File: src/rtl/qspi_sram_responder.sv
// qspi_sram_responder: quad-mode SPI-RAM target (READ 0x03 / WRITE 0x02).
// Turns each CS-framed SQI transaction into byte accesses on a simple
// synchronous memory port. SCK is oversampled by clk and must hold each
// level for at least 4 clk.
module qspi_sram_responder #(
    parameter int ADDR_WIDTH  = 16,
    parameter int DUMMY_SCK   = 2,
    parameter int SYNC_STAGES = 2
) (
    input  logic                  clk,
    input  logic                  reset,
    input  logic                  qspi_cs_n_i,
    input  logic                  qspi_sck_i,
    input  logic [3:0]            qspi_sio_i,
    output logic [3:0]            qspi_sio_o,
    output logic                  qspi_sio_oe,
    output logic [ADDR_WIDTH-1:0] mem_addr,
    output logic                  mem_we,
    output logic [7:0]            mem_wdata,
    output logic                  mem_re,
    input  logic [7:0]            mem_rdata,
    output logic                  busy,
    output logic                  cmd_err
);

    typedef enum logic [2:0] {
        IDLE, CMD, IGNORE, ADDR, DUMMY, RDATA, WDATA
    } state_t;

    // Synchronizer chains; the last stage is the usable sample.
    logic [SYNC_STAGES-1:0] cs_sync_reg;
    logic [SYNC_STAGES-1:0] sck_sync_reg;
    logic [3:0]             sio_sync_reg [SYNC_STAGES];

    logic       cs_s, sck_s, sck_rise, sck_fall;
    logic [3:0] sio_s;
    logic       cs_prev_reg, sck_prev_reg;

    state_t                state_reg, state_next;
    logic [7:0]            cnt_reg, cnt_next;
    logic                  half_reg, half_next;
    logic                  rd_reg, rd_next;
    logic [11:0]           shift_reg, shift_next;
    logic [ADDR_WIDTH-1:0] addr_reg, addr_next;
    logic [7:0]            prefetch_reg, prefetch_next;
    logic [3:0]            sio_o_reg, sio_o_next;
    logic                  oe_reg, oe_next;
    logic                  we_reg, we_next;
    logic [7:0]            wdata_reg, wdata_next;
    logic                  re_reg, re_next;
    logic                  re_d_reg, re_d_next;
    logic                  err_reg, err_next;

    logic [7:0]  opcode;
    logic [15:0] addr_new;

    // Shift raw inputs through the synchronizer stages (idle: cs_n=1, sck=0).
    always_ff @(posedge clk or posedge reset) begin
        if (reset) begin
            cs_sync_reg  <= '1;
            sck_sync_reg <= '0;
            for (int i = 0; i < SYNC_STAGES; i++) sio_sync_reg[i] <= '0;
            cs_prev_reg  <= 1'b1;
            sck_prev_reg <= 1'b0;
        end else begin
            cs_sync_reg[0]  <= qspi_cs_n_i;
            sck_sync_reg[0] <= qspi_sck_i;
            sio_sync_reg[0] <= qspi_sio_i;
            for (int i = 1; i < SYNC_STAGES; i++) begin
                cs_sync_reg[i]  <= cs_sync_reg[i-1];
                sck_sync_reg[i] <= sck_sync_reg[i-1];
                sio_sync_reg[i] <= sio_sync_reg[i-1];
            end
            cs_prev_reg  <= cs_s;
            sck_prev_reg <= sck_s;
        end
    end

    assign cs_s     = cs_sync_reg[SYNC_STAGES-1];
    assign sck_s    = sck_sync_reg[SYNC_STAGES-1];
    assign sio_s    = sio_sync_reg[SYNC_STAGES-1];
    assign sck_rise = sck_s & ~sck_prev_reg;
    assign sck_fall = ~sck_s & sck_prev_reg;
    assign opcode   = {shift_reg[3:0], sio_s};
    assign addr_new = {shift_reg, sio_s};

    // State and datapath registers.
    always_ff @(posedge clk or posedge reset) begin
        if (reset) begin
            state_reg    <= IDLE;
            cnt_reg      <= '0;
            half_reg     <= 1'b0;
            rd_reg       <= 1'b0;
            shift_reg    <= '0;
            addr_reg     <= '0;
            prefetch_reg <= '0;
            sio_o_reg    <= '0;
            oe_reg       <= 1'b0;
            we_reg       <= 1'b0;
            wdata_reg    <= '0;
            re_reg       <= 1'b0;
            re_d_reg     <= 1'b0;
            err_reg      <= 1'b0;
        end else begin
            state_reg    <= state_next;
            cnt_reg      <= cnt_next;
            half_reg     <= half_next;
            rd_reg       <= rd_next;
            shift_reg    <= shift_next;
            addr_reg     <= addr_next;
            prefetch_reg <= prefetch_next;
            sio_o_reg    <= sio_o_next;
            oe_reg       <= oe_next;
            we_reg       <= we_next;
            wdata_reg    <= wdata_next;
            re_reg       <= re_next;
            re_d_reg     <= re_d_next;
            err_reg      <= err_next;
        end
    end

    // Next-state, nibble assembly, strobes and output nibble sequencing.
    always_comb begin
        state_next    = state_reg;
        cnt_next      = cnt_reg;
        half_next     = half_reg;
        rd_next       = rd_reg;
        shift_next    = shift_reg;
        addr_next     = addr_reg;
        prefetch_next = prefetch_reg;
        sio_o_next    = sio_o_reg;
        oe_next       = oe_reg;
        we_next       = 1'b0;
        wdata_next    = wdata_reg;
        re_next       = 1'b0;
        re_d_next     = re_reg;
        err_next      = 1'b0;

        // Read data is valid the clk after mem_re; latch it as the prefetch byte.
        if (re_d_reg) prefetch_next = mem_rdata;
        // A write lands at the current address, then the address advances.
        if (we_reg) addr_next = addr_reg + ADDR_WIDTH'(1);

        case (state_reg)
            IDLE: begin
                if (!cs_s && cs_prev_reg) begin
                    state_next = CMD;
                    cnt_next   = '0;
                end
            end
            CMD: begin
                if (sck_rise) begin
                    shift_next = {shift_reg[7:0], sio_s};
                    cnt_next   = cnt_reg + 8'd1;
                    if (cnt_reg == 8'd1) begin
                        cnt_next = '0;
                        if (opcode == 8'h03) begin
                            rd_next    = 1'b1;
                            state_next = ADDR;
                        end else if (opcode == 8'h02) begin
                            rd_next    = 1'b0;
                            state_next = ADDR;
                        end else begin
                            err_next   = 1'b1;
                            state_next = IGNORE;
                        end
                    end
                end
            end
            IGNORE: begin
                state_next = IGNORE;
            end
            ADDR: begin
                if (sck_rise) begin
                    shift_next = {shift_reg[7:0], sio_s};
                    cnt_next   = cnt_reg + 8'd1;
                    if (cnt_reg == 8'd3) begin
                        addr_next = addr_new[ADDR_WIDTH-1:0];
                        cnt_next  = '0;
                        half_next = 1'b0;
                        if (rd_reg) begin
                            re_next    = 1'b1;
                            state_next = DUMMY;
                        end else begin
                            state_next = WDATA;
                        end
                    end
                end
            end
            DUMMY: begin
                if (sck_rise && cnt_reg != 8'(DUMMY_SCK)) cnt_next = cnt_reg + 8'd1;
                if (sck_fall && cnt_reg == 8'(DUMMY_SCK)) begin
                    oe_next    = 1'b1;
                    sio_o_next = prefetch_reg[7:4];
                    half_next  = 1'b0;
                    state_next = RDATA;
                end
            end
            RDATA: begin
                if (sck_fall) begin
                    if (!half_reg) begin
                        sio_o_next = prefetch_reg[3:0];
                        addr_next  = addr_reg + ADDR_WIDTH'(1);
                        re_next    = 1'b1;
                        half_next  = 1'b1;
                    end else begin
                        sio_o_next = prefetch_reg[7:4];
                        half_next  = 1'b0;
                    end
                end
            end
            WDATA: begin
                if (sck_rise) begin
                    if (!half_reg) begin
                        shift_next = {shift_reg[7:0], sio_s};
                        half_next  = 1'b1;
                    end else begin
                        we_next    = 1'b1;
                        wdata_next = {shift_reg[3:0], sio_s};
                        half_next  = 1'b0;
                    end
                end
            end
            default: state_next = IDLE;
        endcase

        // CS high aborts from any state; a half-received write byte is dropped.
        if (cs_s && state_reg != IDLE) begin
            state_next = IDLE;
            oe_next    = 1'b0;
            sio_o_next = '0;
            we_next    = 1'b0;
            re_next    = 1'b0;
            half_next  = 1'b0;
        end
    end

    assign qspi_sio_o  = sio_o_reg;
    assign qspi_sio_oe = oe_reg;
    assign mem_addr    = addr_reg;
    assign mem_we      = we_reg;
    assign mem_wdata   = wdata_reg;
    assign mem_re      = re_reg;
    assign cmd_err     = err_reg;
    assign busy        = ~cs_s;

endmodule

File: config.mk
export PLATFORM = ihp-sg13g2
export DESIGN_NAME = qspi_sram_responder
export DESIGN_NICKNAME = d
export VERILOG_FILES = /design/src/rtl/qspi_sram_responder.sv
export SDC_FILE = /design/constraint.sdc
export NUM_CORES = 1
export LEC_CHECK = 0
export ABC_CLOCK_PERIOD_IN_PS = 3300
export BUFFER_PORTS_ARGS = -buffer_cell sg13g2_buf_2
export CORE_MARGIN = 20
export CORE_UTILIZATION = 30
export DETAILED_ROUTE_END_ITERATION = 6
export RECOVER_POWER = 25
export SLEW_MARGIN = 15
export SYNTH_ARGS = -nofsm -noshare
export SYNTH_HDL_FRONTEND = slang
export SYNTH_SLANG_ARGS = --single-unit
File: constraint.sdc
create_clock -name clk -period 3.3 [get_ports clk]
set_input_delay 0.165 -clock clk [delete_from_list [all_inputs] [get_ports clk]]
set_output_delay 0.165 -clock clk [all_outputs]
set_load 0.02 [all_outputs]
==> reports/metrics.csv, run 1 <==
metric,value,unit
clockBufferDepth,2,
path_clk_slew,0.03,ns
worst_ir_drop_vdd,0.00571,V
largest_reg_flops,16,
pwr_density_cell,324,mW/mm^2
metal3_length,6380,um
grt_pass1_wl,21700,um
grt_max_degree,17,
synth_seq_area_share,0.549,
h-tree-depth,4,
postLayoutCellArea,0.00846,mm^2
rr_worst_depth,8,
rsz0062_at_grt,no,
leakagePower,975,nW
tns,0,ns
yosys-top-cells-area,"dfrbpq_1, mux2_1, o21ai_1, a22oi_1, nor2_1",
clkLatencyLatePin,0.29,ns
drt_first_pass_iters,4,
wl_metal2,6650,um
path_cells,buf_1 -> nor2b_1 -> nand3_1 -> nor2_2 -> buf_1 -> buf_1 -> a22oi_1 -> o21ai_1,
cts_tree,built,
yosysUniqueCellTypes,31,
cts_inserted_buffers,17,
cp_slowest_cell,nor2b_1,
vias_per_cell,6.96,
slew_headroom,0.819,
top_layer,Metal5,
startpoint_type,flip-flop,
post_drt_wl_per_cell,28.8,um
fillerInstances,1470,
die_w,194,um
r2r_end,mem_addr[1],
finalNetCount,488,
metal4WireLength,492,um
synthFlopType,dfrbpq_1,
path_common_cell,buf_1,
hold_viol,0,
die_h,194,um
tightest_slew,0.454,ns
arrival,1.86,ns
ctsResizeCount,0,
gp_congestion,0.496,
worstSetupPathType,reg2reg,
critical-path-max-stage-delay,0.27,ns
yosys_warnings,1,
min_path_cells,2,
drv_fanout,1,
layout-drive-gt1-share,0.149,
postSynthCellCount,386,
synth_common_cells,"dfrbpq_1, o21ai_1, mux2_1, a22oi_1, nor2_1",
vias,3270,
syn_area_per_cell,18.5,um^2
violations,max-fanout violations,
drtIter0Drc,221,
syn-num-nets,402,
clock-root-buffer,buf_8,
port_buffers,48,
post_dp_cell_area,0.00761,mm^2
status,"finished, violations left",
grt_usage,0.0499,
r2r_slack,1.59,ns
antenna_found_initial,0,
overflow,0,
place_ws,1.64,ns
setup_viol,0,
drv_cap,0,
fin_worst_skew,0.00902,ns
required,3.45,ns
layout_setup_ws,1.59,ns
fin_crit_sh,0.518,
antennaDiodeCount,0,
placementRows,40,
end_kind,flip-flop,
synth_top_cell_area_share,0.549,
die_area,0.0378,mm^2
finalCriticalPeriod,1.71,ns
route.detailed.drc,0,
core_area,0.0233,mm^2
holdWs,0.0637,ns
grt_pass1_vias,3331,
cts.sinks,80,
synth_most_common_cell,dfrbpq_1,
path_max_fanout,8,
dp_hpwl,10300,um
ant_nets,0,
clock.fmax,585,MHz
reg2reg_from,state_reg[0],
wl,13500,um
taps,0,
synth_area,0.00714,mm^2
worstSetupStartpoint,state_reg[0],
multi_input_area,0.00292,mm^2
ys_ff_latch,80,
initial_utilization,0.307,
hold_class,in2reg,
crit_path_end,mem_addr[1],
io_pins,49,
slew_violations,0,
syn_to_final_growth,18.4,%
seqCellArea,0.00392,mm^2
synth_largest_area_cell,dfrbpq_1,
## power by group
part           internal, mW  switching (mW)  total, mW
clock                 0.724           0.306       1.03
sequential             1.43          0.0636       1.50
combinational        0.0997           0.109      0.209
## critical path: cells and delay by family (launching register included)
family                 cells  cell delay, ns
buffers and inverters      3            0.57
and+or+nand+nor            3            0.60
DFF                        1            0.24
AOI/OAI and AO/OA          2            0.16
## layout make-up
| cell class | instances | area share |
|---|---|---|
| sequential | 80 | 0.464 |
| clock buffer | 17 | 0.0886 |
| timing repair buffer | 88 | 0.0923 |
| inverter | 16 | 0.0103 |
| multi-input combinational | 269 | 0.345 |
## through the flow
stage | utilization | power (mW) | std cells
after CTS | 0.363 | 2.75 | 470
after detailed placement | 0.327 | 1.71 | 447
after floorplan | - | 1.65 | 386
after global placement | 0.327 | 1.71 | 447
after global routing | 0.363 | 2.82 | 470
final | 0.363 | 2.74 | 470
## placed cells by master, fill, tap and decap left out
master	n
dfrbpq_1	80
buf_2	48
o21ai_1	46
mux2_1	36
buf_1	34
nor2_1	25
a22oi_1	25
nand3_1	19
a21oi_1	19
inv_1	16
buf_16	16
nor2b_1	12
nand2_1	12
nand2b_1	10
nor3_1	10
nor4_1	9
nand4_1	8
dlygate4sd3_1	6
or2_1	5
nand3b_1	5
and2_1	5
a21o_1	5
or4_1	3
and3_1	3
nor4_2	2
and4_1	2
nor3_2	2
a221oi_1	2
xor2_1	2
nor2_2	1
xnor2_1	1
buf_8	1
## timing repair
action | in CTS | in global routing
setup buffers | 0 | 0
endpoints found under the hold margin | 6 | 0
hold buffers | 6 | 0
## kinds of logic (layout without fill, tap and decap cells)
family                    Yosys count  after routing  synth area share
DFF                                80             80             0.549
and+or+nand+nor                   133            133             0.178
AOI/OAI and AO/OA                  97             97             0.133
xor gates and xnor gates            3              3           0.00610
muxes                              36             36            0.0915
buffers and inverters              37            121            0.0427
## worst min path at each step
stage                          startpoint         endpoint  slack, ns
final                        mem_rdata[1]  prefetch_reg[1]       0.06
after CTS                    mem_rdata[4]  prefetch_reg[4]       0.05
after detailed placement  sio_sync_reg[5]         sio_s[1]       0.19
after global routing         mem_rdata[0]  prefetch_reg[0]       0.03
after global placement    sio_sync_reg[7]         sio_s[3]       0.18
after floorplan            cs_sync_reg[0]   cs_sync_reg[1]       0.18
## routing by layer
metal   vias up  global-route usage
Metal5        -                   0
Metal4        2                   0
Metal3      103              0.0829
Metal2     1525               0.120
Metal1     1640                   -
No activity file was read; power rests on OpenSTA's default activity.
==> run 2, diff against run 1 <==
--- a/config.mk
+++ b/config.mk
@@ -5,7 +5,7 @@
 export SDC_FILE = /design/constraint.sdc
 export NUM_CORES = 1
 export LEC_CHECK = 0
-export ABC_CLOCK_PERIOD_IN_PS = 3300
+export ABC_CLOCK_PERIOD_IN_PS = 1790
 export BUFFER_PORTS_ARGS = -buffer_cell sg13g2_buf_2
 export CORE_MARGIN = 20
 export CORE_UTILIZATION = 30
==> constraint.sdc (replaced) <==
create_clock -name clk -period 1.79 [get_ports clk]
set_input_delay 0.0895 -clock clk [delete_from_list [all_inputs] [get_ports clk]]
set_output_delay 0.0895 -clock clk [all_outputs]
set_load 0.02 [all_outputs]
==> reports/metrics.csv, run 2 (same netlist as run 1, synthesis figures left out) <==
metric,value,unit,change
status,"finished, violations left",,
violations,max-fanout violations,,
ant_nets,0,,unchanged
startpoint_type,flip-flop,,
clock-root-buffer,buf_8,,
post_drt_wl_per_cell,28.1,um,-2.5%
final_util,0.370,,+0.00717
io_pins,49,,unchanged
port_buffers,48,,unchanged
finalNetCount,501,,+2.7%
p_clk_frac,0.376,,about the same
min_path_cells,0,,-2
p_sw_frac,0.176,,+0.00115
rr_worst_depth,6,,-2
drv_cap,0,,unchanged
syn_to_final_growth,20.7,%,
overflow,0,,unchanged
critPathTopFamily,simple AND/OR/NAND/NOR gates,,
route.detailed.drc,0,,unchanged
grt_pass1_vias,3346,,+0.45%
totalPowerFinal,5.06,mW,+85%
holdPathEnd,sio_s[2],,
path_buf_inv,1,,-2
rsz0062_at_grt,no,,
setup_viol,0,,unchanged
initial_utilization,0.307,,unchanged
drv_fanout,1,,unchanged
cp_slowest_cell,or4_1,,
p_int,4.17,mW,+85%
dp_cells,452,,+1.1%
drt_first_pass_iters,4,,unchanged
fin_crit_sh,0.816,,+0.298
slew_headroom,0.861,,+0.0415
h-tree-depth,4,,unchanged
slew_violations,0,,unchanged
grt_usage,0.0501,,+0.000184
worstSetupPathType,reg2reg,,
leakagePower,967,nW,-0.87%
wl_metal2,6960,um,+4.6%
r2r_slack,0.33,ns,-1.26 ns
gp_congestion,0.493,,-0.42%
hold_class,reg2reg,,
reg2reg_from,cnt_reg[5],,
pwr-share-seq,0.545,,-0.002
holdCritStartpoint,sio_sync_reg[6],,
die_h,194,um,unchanged
hold_viol,0,,unchanged
placementRows,40,,unchanged
largest_reg_flops,16,,unchanged
grt_max_degree,17,,unchanged
cts_tree,built,,
antenna_found_initial,0,,unchanged
tightest_slew,0.350,ns,-0.104 ns
metal4WireLength,296,um,-40%
layout_commonest_cell,dfrbpq_1,,
metal3_length,6320,um,-1.0%
fin_cells,483,,+2.8%
layout-drive-gt1-share,0.145,,-0.00401
grt_pass1_wl,21600,um,-0.36%
cts_inserted_buffers,17,,unchanged
path_max_fanout,7,,-1
die_area,0.0378,mm^2,unchanged
vias_per_cell,6.59,,-5.3%
fin_worst_skew,0.00428,ns,-0.00474 ns
path_clk_slew,0.03,ns,about the same
cts.sinks,80,,unchanged
required,1.96,ns,-1.49 ns
finalCriticalPeriod,1.46,ns,-0.249 ns
taps,0,,unchanged
dp_hpwl,10400,um,+0.64%
clock.fmax,685,MHz,+17%
worst_ir_drop_vdd,0.0102,V,+79%
antennaDiodeCount,0,,unchanged
path_cells,or4_1 -> nor3_2 -> nand2_1 -> buf_1 -> nand4_1 -> nand3_1,,
die_w,194,um,unchanged
clkLatencyLatePin,0.29,ns,about the same
wl,13600,um,+0.19%
vias,3183,,-2.7%
drtIter0Drc,129,,-42%
pwr_density_cell,587,mW/mm^2,+82%
ctsResizeCount,0,,unchanged
arrival,1.63,ns,-0.23 ns
tns,0,ns,unchanged
power_frac_comb,0.079,,+0.003
power_switching,892,uW,+86%
end_kind,flip-flop,,
core_area,0.0233,mm^2,unchanged
r2r_end,mem_addr[15],,
final_cell_mix,"dfrbpq_1, buf_2, o21ai_1, buf_1, mux2_1",,
clockBufferDepth,2,,unchanged
top_layer,Metal4,,
critical-path-max-stage-delay,0.30,ns,+0.03 ns
[run 2: cell type report]
| cell class | count | area, um^2 |
|---|---|---|
| clock buffers | 17 | 749 |
| inverters | 16 | 87.1 |
| repair buffers | 101 | 947 |
| fillers | 1475 | 14700 |
| flip-flops and latches | 80 | 3920 |
| multi-input cells | 269 | 2920 |
[run 2: worst reg2reg max path: stages, from the launching register on]
cell      delay [ns]
dfrbpq_1        0.22
or4_1           0.30
nor3_2          0.23
nand2_1         0.25
buf_1           0.19
nand4_1         0.08
nand3_1         0.08
[run 2: worst max-delay path by stage]
stage,start,to,slack [ns],depth (start not counted)
floorplan,reset,cmd_err,0.10,1
global placement,state_reg[0],mem_addr[9],0.40,6
detailed placement,cnt_reg[5],mem_re,0.35,6
CTS,cnt_reg[5],mem_re,0.35,6
global route,cnt_reg[5],mem_addr[11],0.21,6
finish,cnt_reg[5],mem_addr[15],0.33,6
[run 2: what timing repair did]
item                                   in CTS  in global routing
hold buffers                               14                  0
setup buffers                               0                  0
endpoints found under the hold margin      14                  0
[run 2: power groups by stage]
stage               sequential (mW)  combinational [mW]  clock (mW)
finish                         2.76               0.398        1.91
global route                   2.78               0.439        2.01
CTS                            2.76               0.397        1.94
detailed placement             2.78               0.378           0
global placement               2.78               0.366           0
floorplan                      2.73               0.312           0
[run 2: per-layer routing]
layer / vias up / GRT usage
Metal1: 1664 / -
Metal2: 1454 / 0.119
Metal3: 65 / 0.0846
Metal4: 0 / 0
Metal5: - / 0
[run 2: metrics by stage]
step                instance area, um^2  setup slack [ns]  hold WS (ns)
finish                             8620             0.330         0.192
global route                       8620             0.205         0.196
CTS                                8620             0.347         0.192
detailed placement                 7640             0.351         0.181
global placement                   7640             0.400         0.181
floorplan                          7140             0.105         0.122
==> run 3, diff against run 2 <==
--- a/config.mk
+++ b/config.mk
@@ -5,7 +5,7 @@
 export SDC_FILE = /design/constraint.sdc
 export NUM_CORES = 1
 export LEC_CHECK = 0
-export ABC_CLOCK_PERIOD_IN_PS = 1790
+export ABC_CLOCK_PERIOD_IN_PS = 1500
 export BUFFER_PORTS_ARGS = -buffer_cell sg13g2_buf_2
 export CORE_MARGIN = 20
 export CORE_UTILIZATION = 30
==> constraint.sdc (replaced) <==
create_clock -name clk -period 1.5 [get_ports clk]
set_input_delay 0.075 -clock clk [delete_from_list [all_inputs] [get_ports clk]]
set_output_delay 0.075 -clock clk [all_outputs]
set_load 0.02 [all_outputs]
==> reports/metrics.csv, run 3 (same netlist as run 1, synthesis figures left out) <==
metric,value,unit,change
totalPowerFinal,6.04,mW,+19%
cts.sinks,80,,unchanged
vias,3302,,+3.7%
clock.fmax,728,MHz,+6.3%
taps,0,,unchanged
critical-path-max-stage-delay,0.24,ns,-0.06 ns
rsz0062_at_grt,no,,
clockBufferDepth,2,,unchanged
die_h,194,um,unchanged
r2r_slack,0.13,ns,-0.20 ns
antennaDiodeCount,0,,unchanged
h-tree-depth,4,,unchanged
initial_utilization,0.307,,unchanged
port_buffers,48,,unchanged
status,"finished, violations left",,
grt_usage,0.0500,,-0.0000525
tns,0,ns,unchanged
worst_ir_drop_vdd,0.00388,V,-62%
fillerInstances,1439,,-2.4%
die_area,0.0378,mm^2,unchanged
layout_commonest_cell,dfrbpq_1,,
holdWs,0.0440,ns,-0.148 ns
leakagePower,969,nW,+0.22%
post_drt_wl_per_cell,27.8,um,-1.0%
slew_headroom,0.858,,-0.00242
route.detailed.drc,0,,unchanged
pwr_density_cell,693,mW/mm^2,+18%
setup_viol,0,,unchanged
end_kind,flip-flop,,
finalCriticalPeriod,1.37,ns,-0.0862 ns
io_pins,49,,unchanged
violations,max-fanout violations,,
die_w,194,um,unchanged
grt_pass1_wl,21600,um,about the same
multi_input_area,0.00292,mm^2,unchanged
largest_reg_flops,16,,unchanged
cts_tree,built,,
cts_inserted_buffers,17,,unchanged
worstSetupPathType,reg2reg,,
drtIter0Drc,141,,+9.3%
grt_pass1_vias,3301,,-1.3%
required,1.65,ns,-0.31 ns
ant_nets,0,,unchanged
path_max_fanout,7,,unchanged
cp_slowest_cell,and3_1,,
hold_class,in2async,,
fin_worst_skew,0.00531,ns,+0.00103 ns
tightest_slew,0.356,ns,+0.00607 ns
startpoint_type,flip-flop,,
grt_max_degree,17,,unchanged
clkLatencyLatePin,0.29,ns,about the same
hold_viol,0,,unchanged
path_clk_slew,0.03,ns,about the same
arrival,1.53,ns,-0.10 ns
antenna_found_initial,0,,unchanged
layout-drive-gt1-share,0.153,,+0.00813
overflow,0,,unchanged
finalNetCount,508,,+1.4%
slew_violations,0,,unchanged
wl,13600,um,+0.42%
path_cells,nor2b_1 -> and3_1 -> nand2_1 -> buf_4 -> nand4_1 -> nand3_1,,
rr_worst_depth,6,,unchanged
drt_first_pass_iters,4,,unchanged
dp_hpwl,10300,um,-0.24%
r2r_end,mem_addr[15],,
reg2reg_from,state_reg[0],,
clock-root-buffer,buf_8,,
seqCellArea,0.00392,mm^2,unchanged
final_cell_mix,"dfrbpq_1, buf_2, o21ai_1, buf_1, mux2_1",,
drv_cap,0,,unchanged
ctsResizeCount,0,,unchanged
syn_to_final_growth,22.0,%,
core_area,0.0233,mm^2,unchanged
placementRows,40,,unchanged
gp_congestion,0.493,,about the same
vias_per_cell,6.74,,+2.3%
drv_fanout,1,,unchanged
fin_crit_sh,0.916,,+0.100
==> run 3: cell types whose count changed in the layout (fill, tap and decap cells not counted) <==
cell	previous run	this run
buf_1	39	41
buf_2	48	50
buf_4	0	1
buf_8	1	3
==> run 3: worst max path at each step <==
stage | from | endpoint | depth (start not counted)
2_1_floorplan | cnt_reg[5] | qspi_sio_o[0] | 5
4_1_cts | cnt_reg[5] | qspi_sio_o[3] | 5
6_report | state_reg[0] | mem_addr[15] | 6
5_1_grt | mem_addr[7] | mem_addr[15] | 5
3_3_place_gp | cnt_reg[5] | qspi_sio_o[2] | 5
3_5_place_dp | cnt_reg[5] | qspi_sio_o[3] | 5
==> run 3: through the flow <==
step	cells	instance area (um^2)	setup slack, ns	util
after floorplan	386	7150	0.298	-
after global placement	459	7740	0.198	0.332
after detailed placement	459	7740	0.160	0.332
after CTS	490	8720	0.158	0.374
after global routing	490	8720	0.0206	0.374
final	490	8720	0.126	0.374
==> run 3: critical path, delay by kind of cell, from the launching register on <==
kind,cells,cell delay (ns)
buffers and inverters,1,0.16
flip-flops,1,0.22
AND/OR/NAND/NOR,5,0.86
==> run 3: final cells by class <==
class	instances	area share
repair buffers	108	0.119
inverters	16	0.00999
flip-flops and latches	80	0.450
multi-input cells	269	0.335
clock buffers	17	0.0860
==> run 3: metal layers <==
layer   vias to the layer above  wire length [um]  track usage  share of wire
Metal5                        -                 0            0              0
Metal4                        0               263     0.000239          0.019
Metal3                       76              6370       0.0849           0.47
Metal2                     1545              6990        0.118           0.51
Metal1                     1681                 -            -              -
==> run 3: power breakdown <==
| group | switching [mW] | internal (mW) | total, mW |
|---|---|---|---|
| Clock | 0.682 | 1.59 | 2.27 |
| Combinational | 0.244 | 0.240 | 0.483 |
| Sequential | 0.132 | 3.15 | 3.28 |
==> run 3: repair_timing <==
action / in CTS / in global routing
hold endpoints to repair: 14 / 0
endpoints found under the setup margin: 0 / 0
hold buffers: 14 / 0
setup buffers: 0 / 0
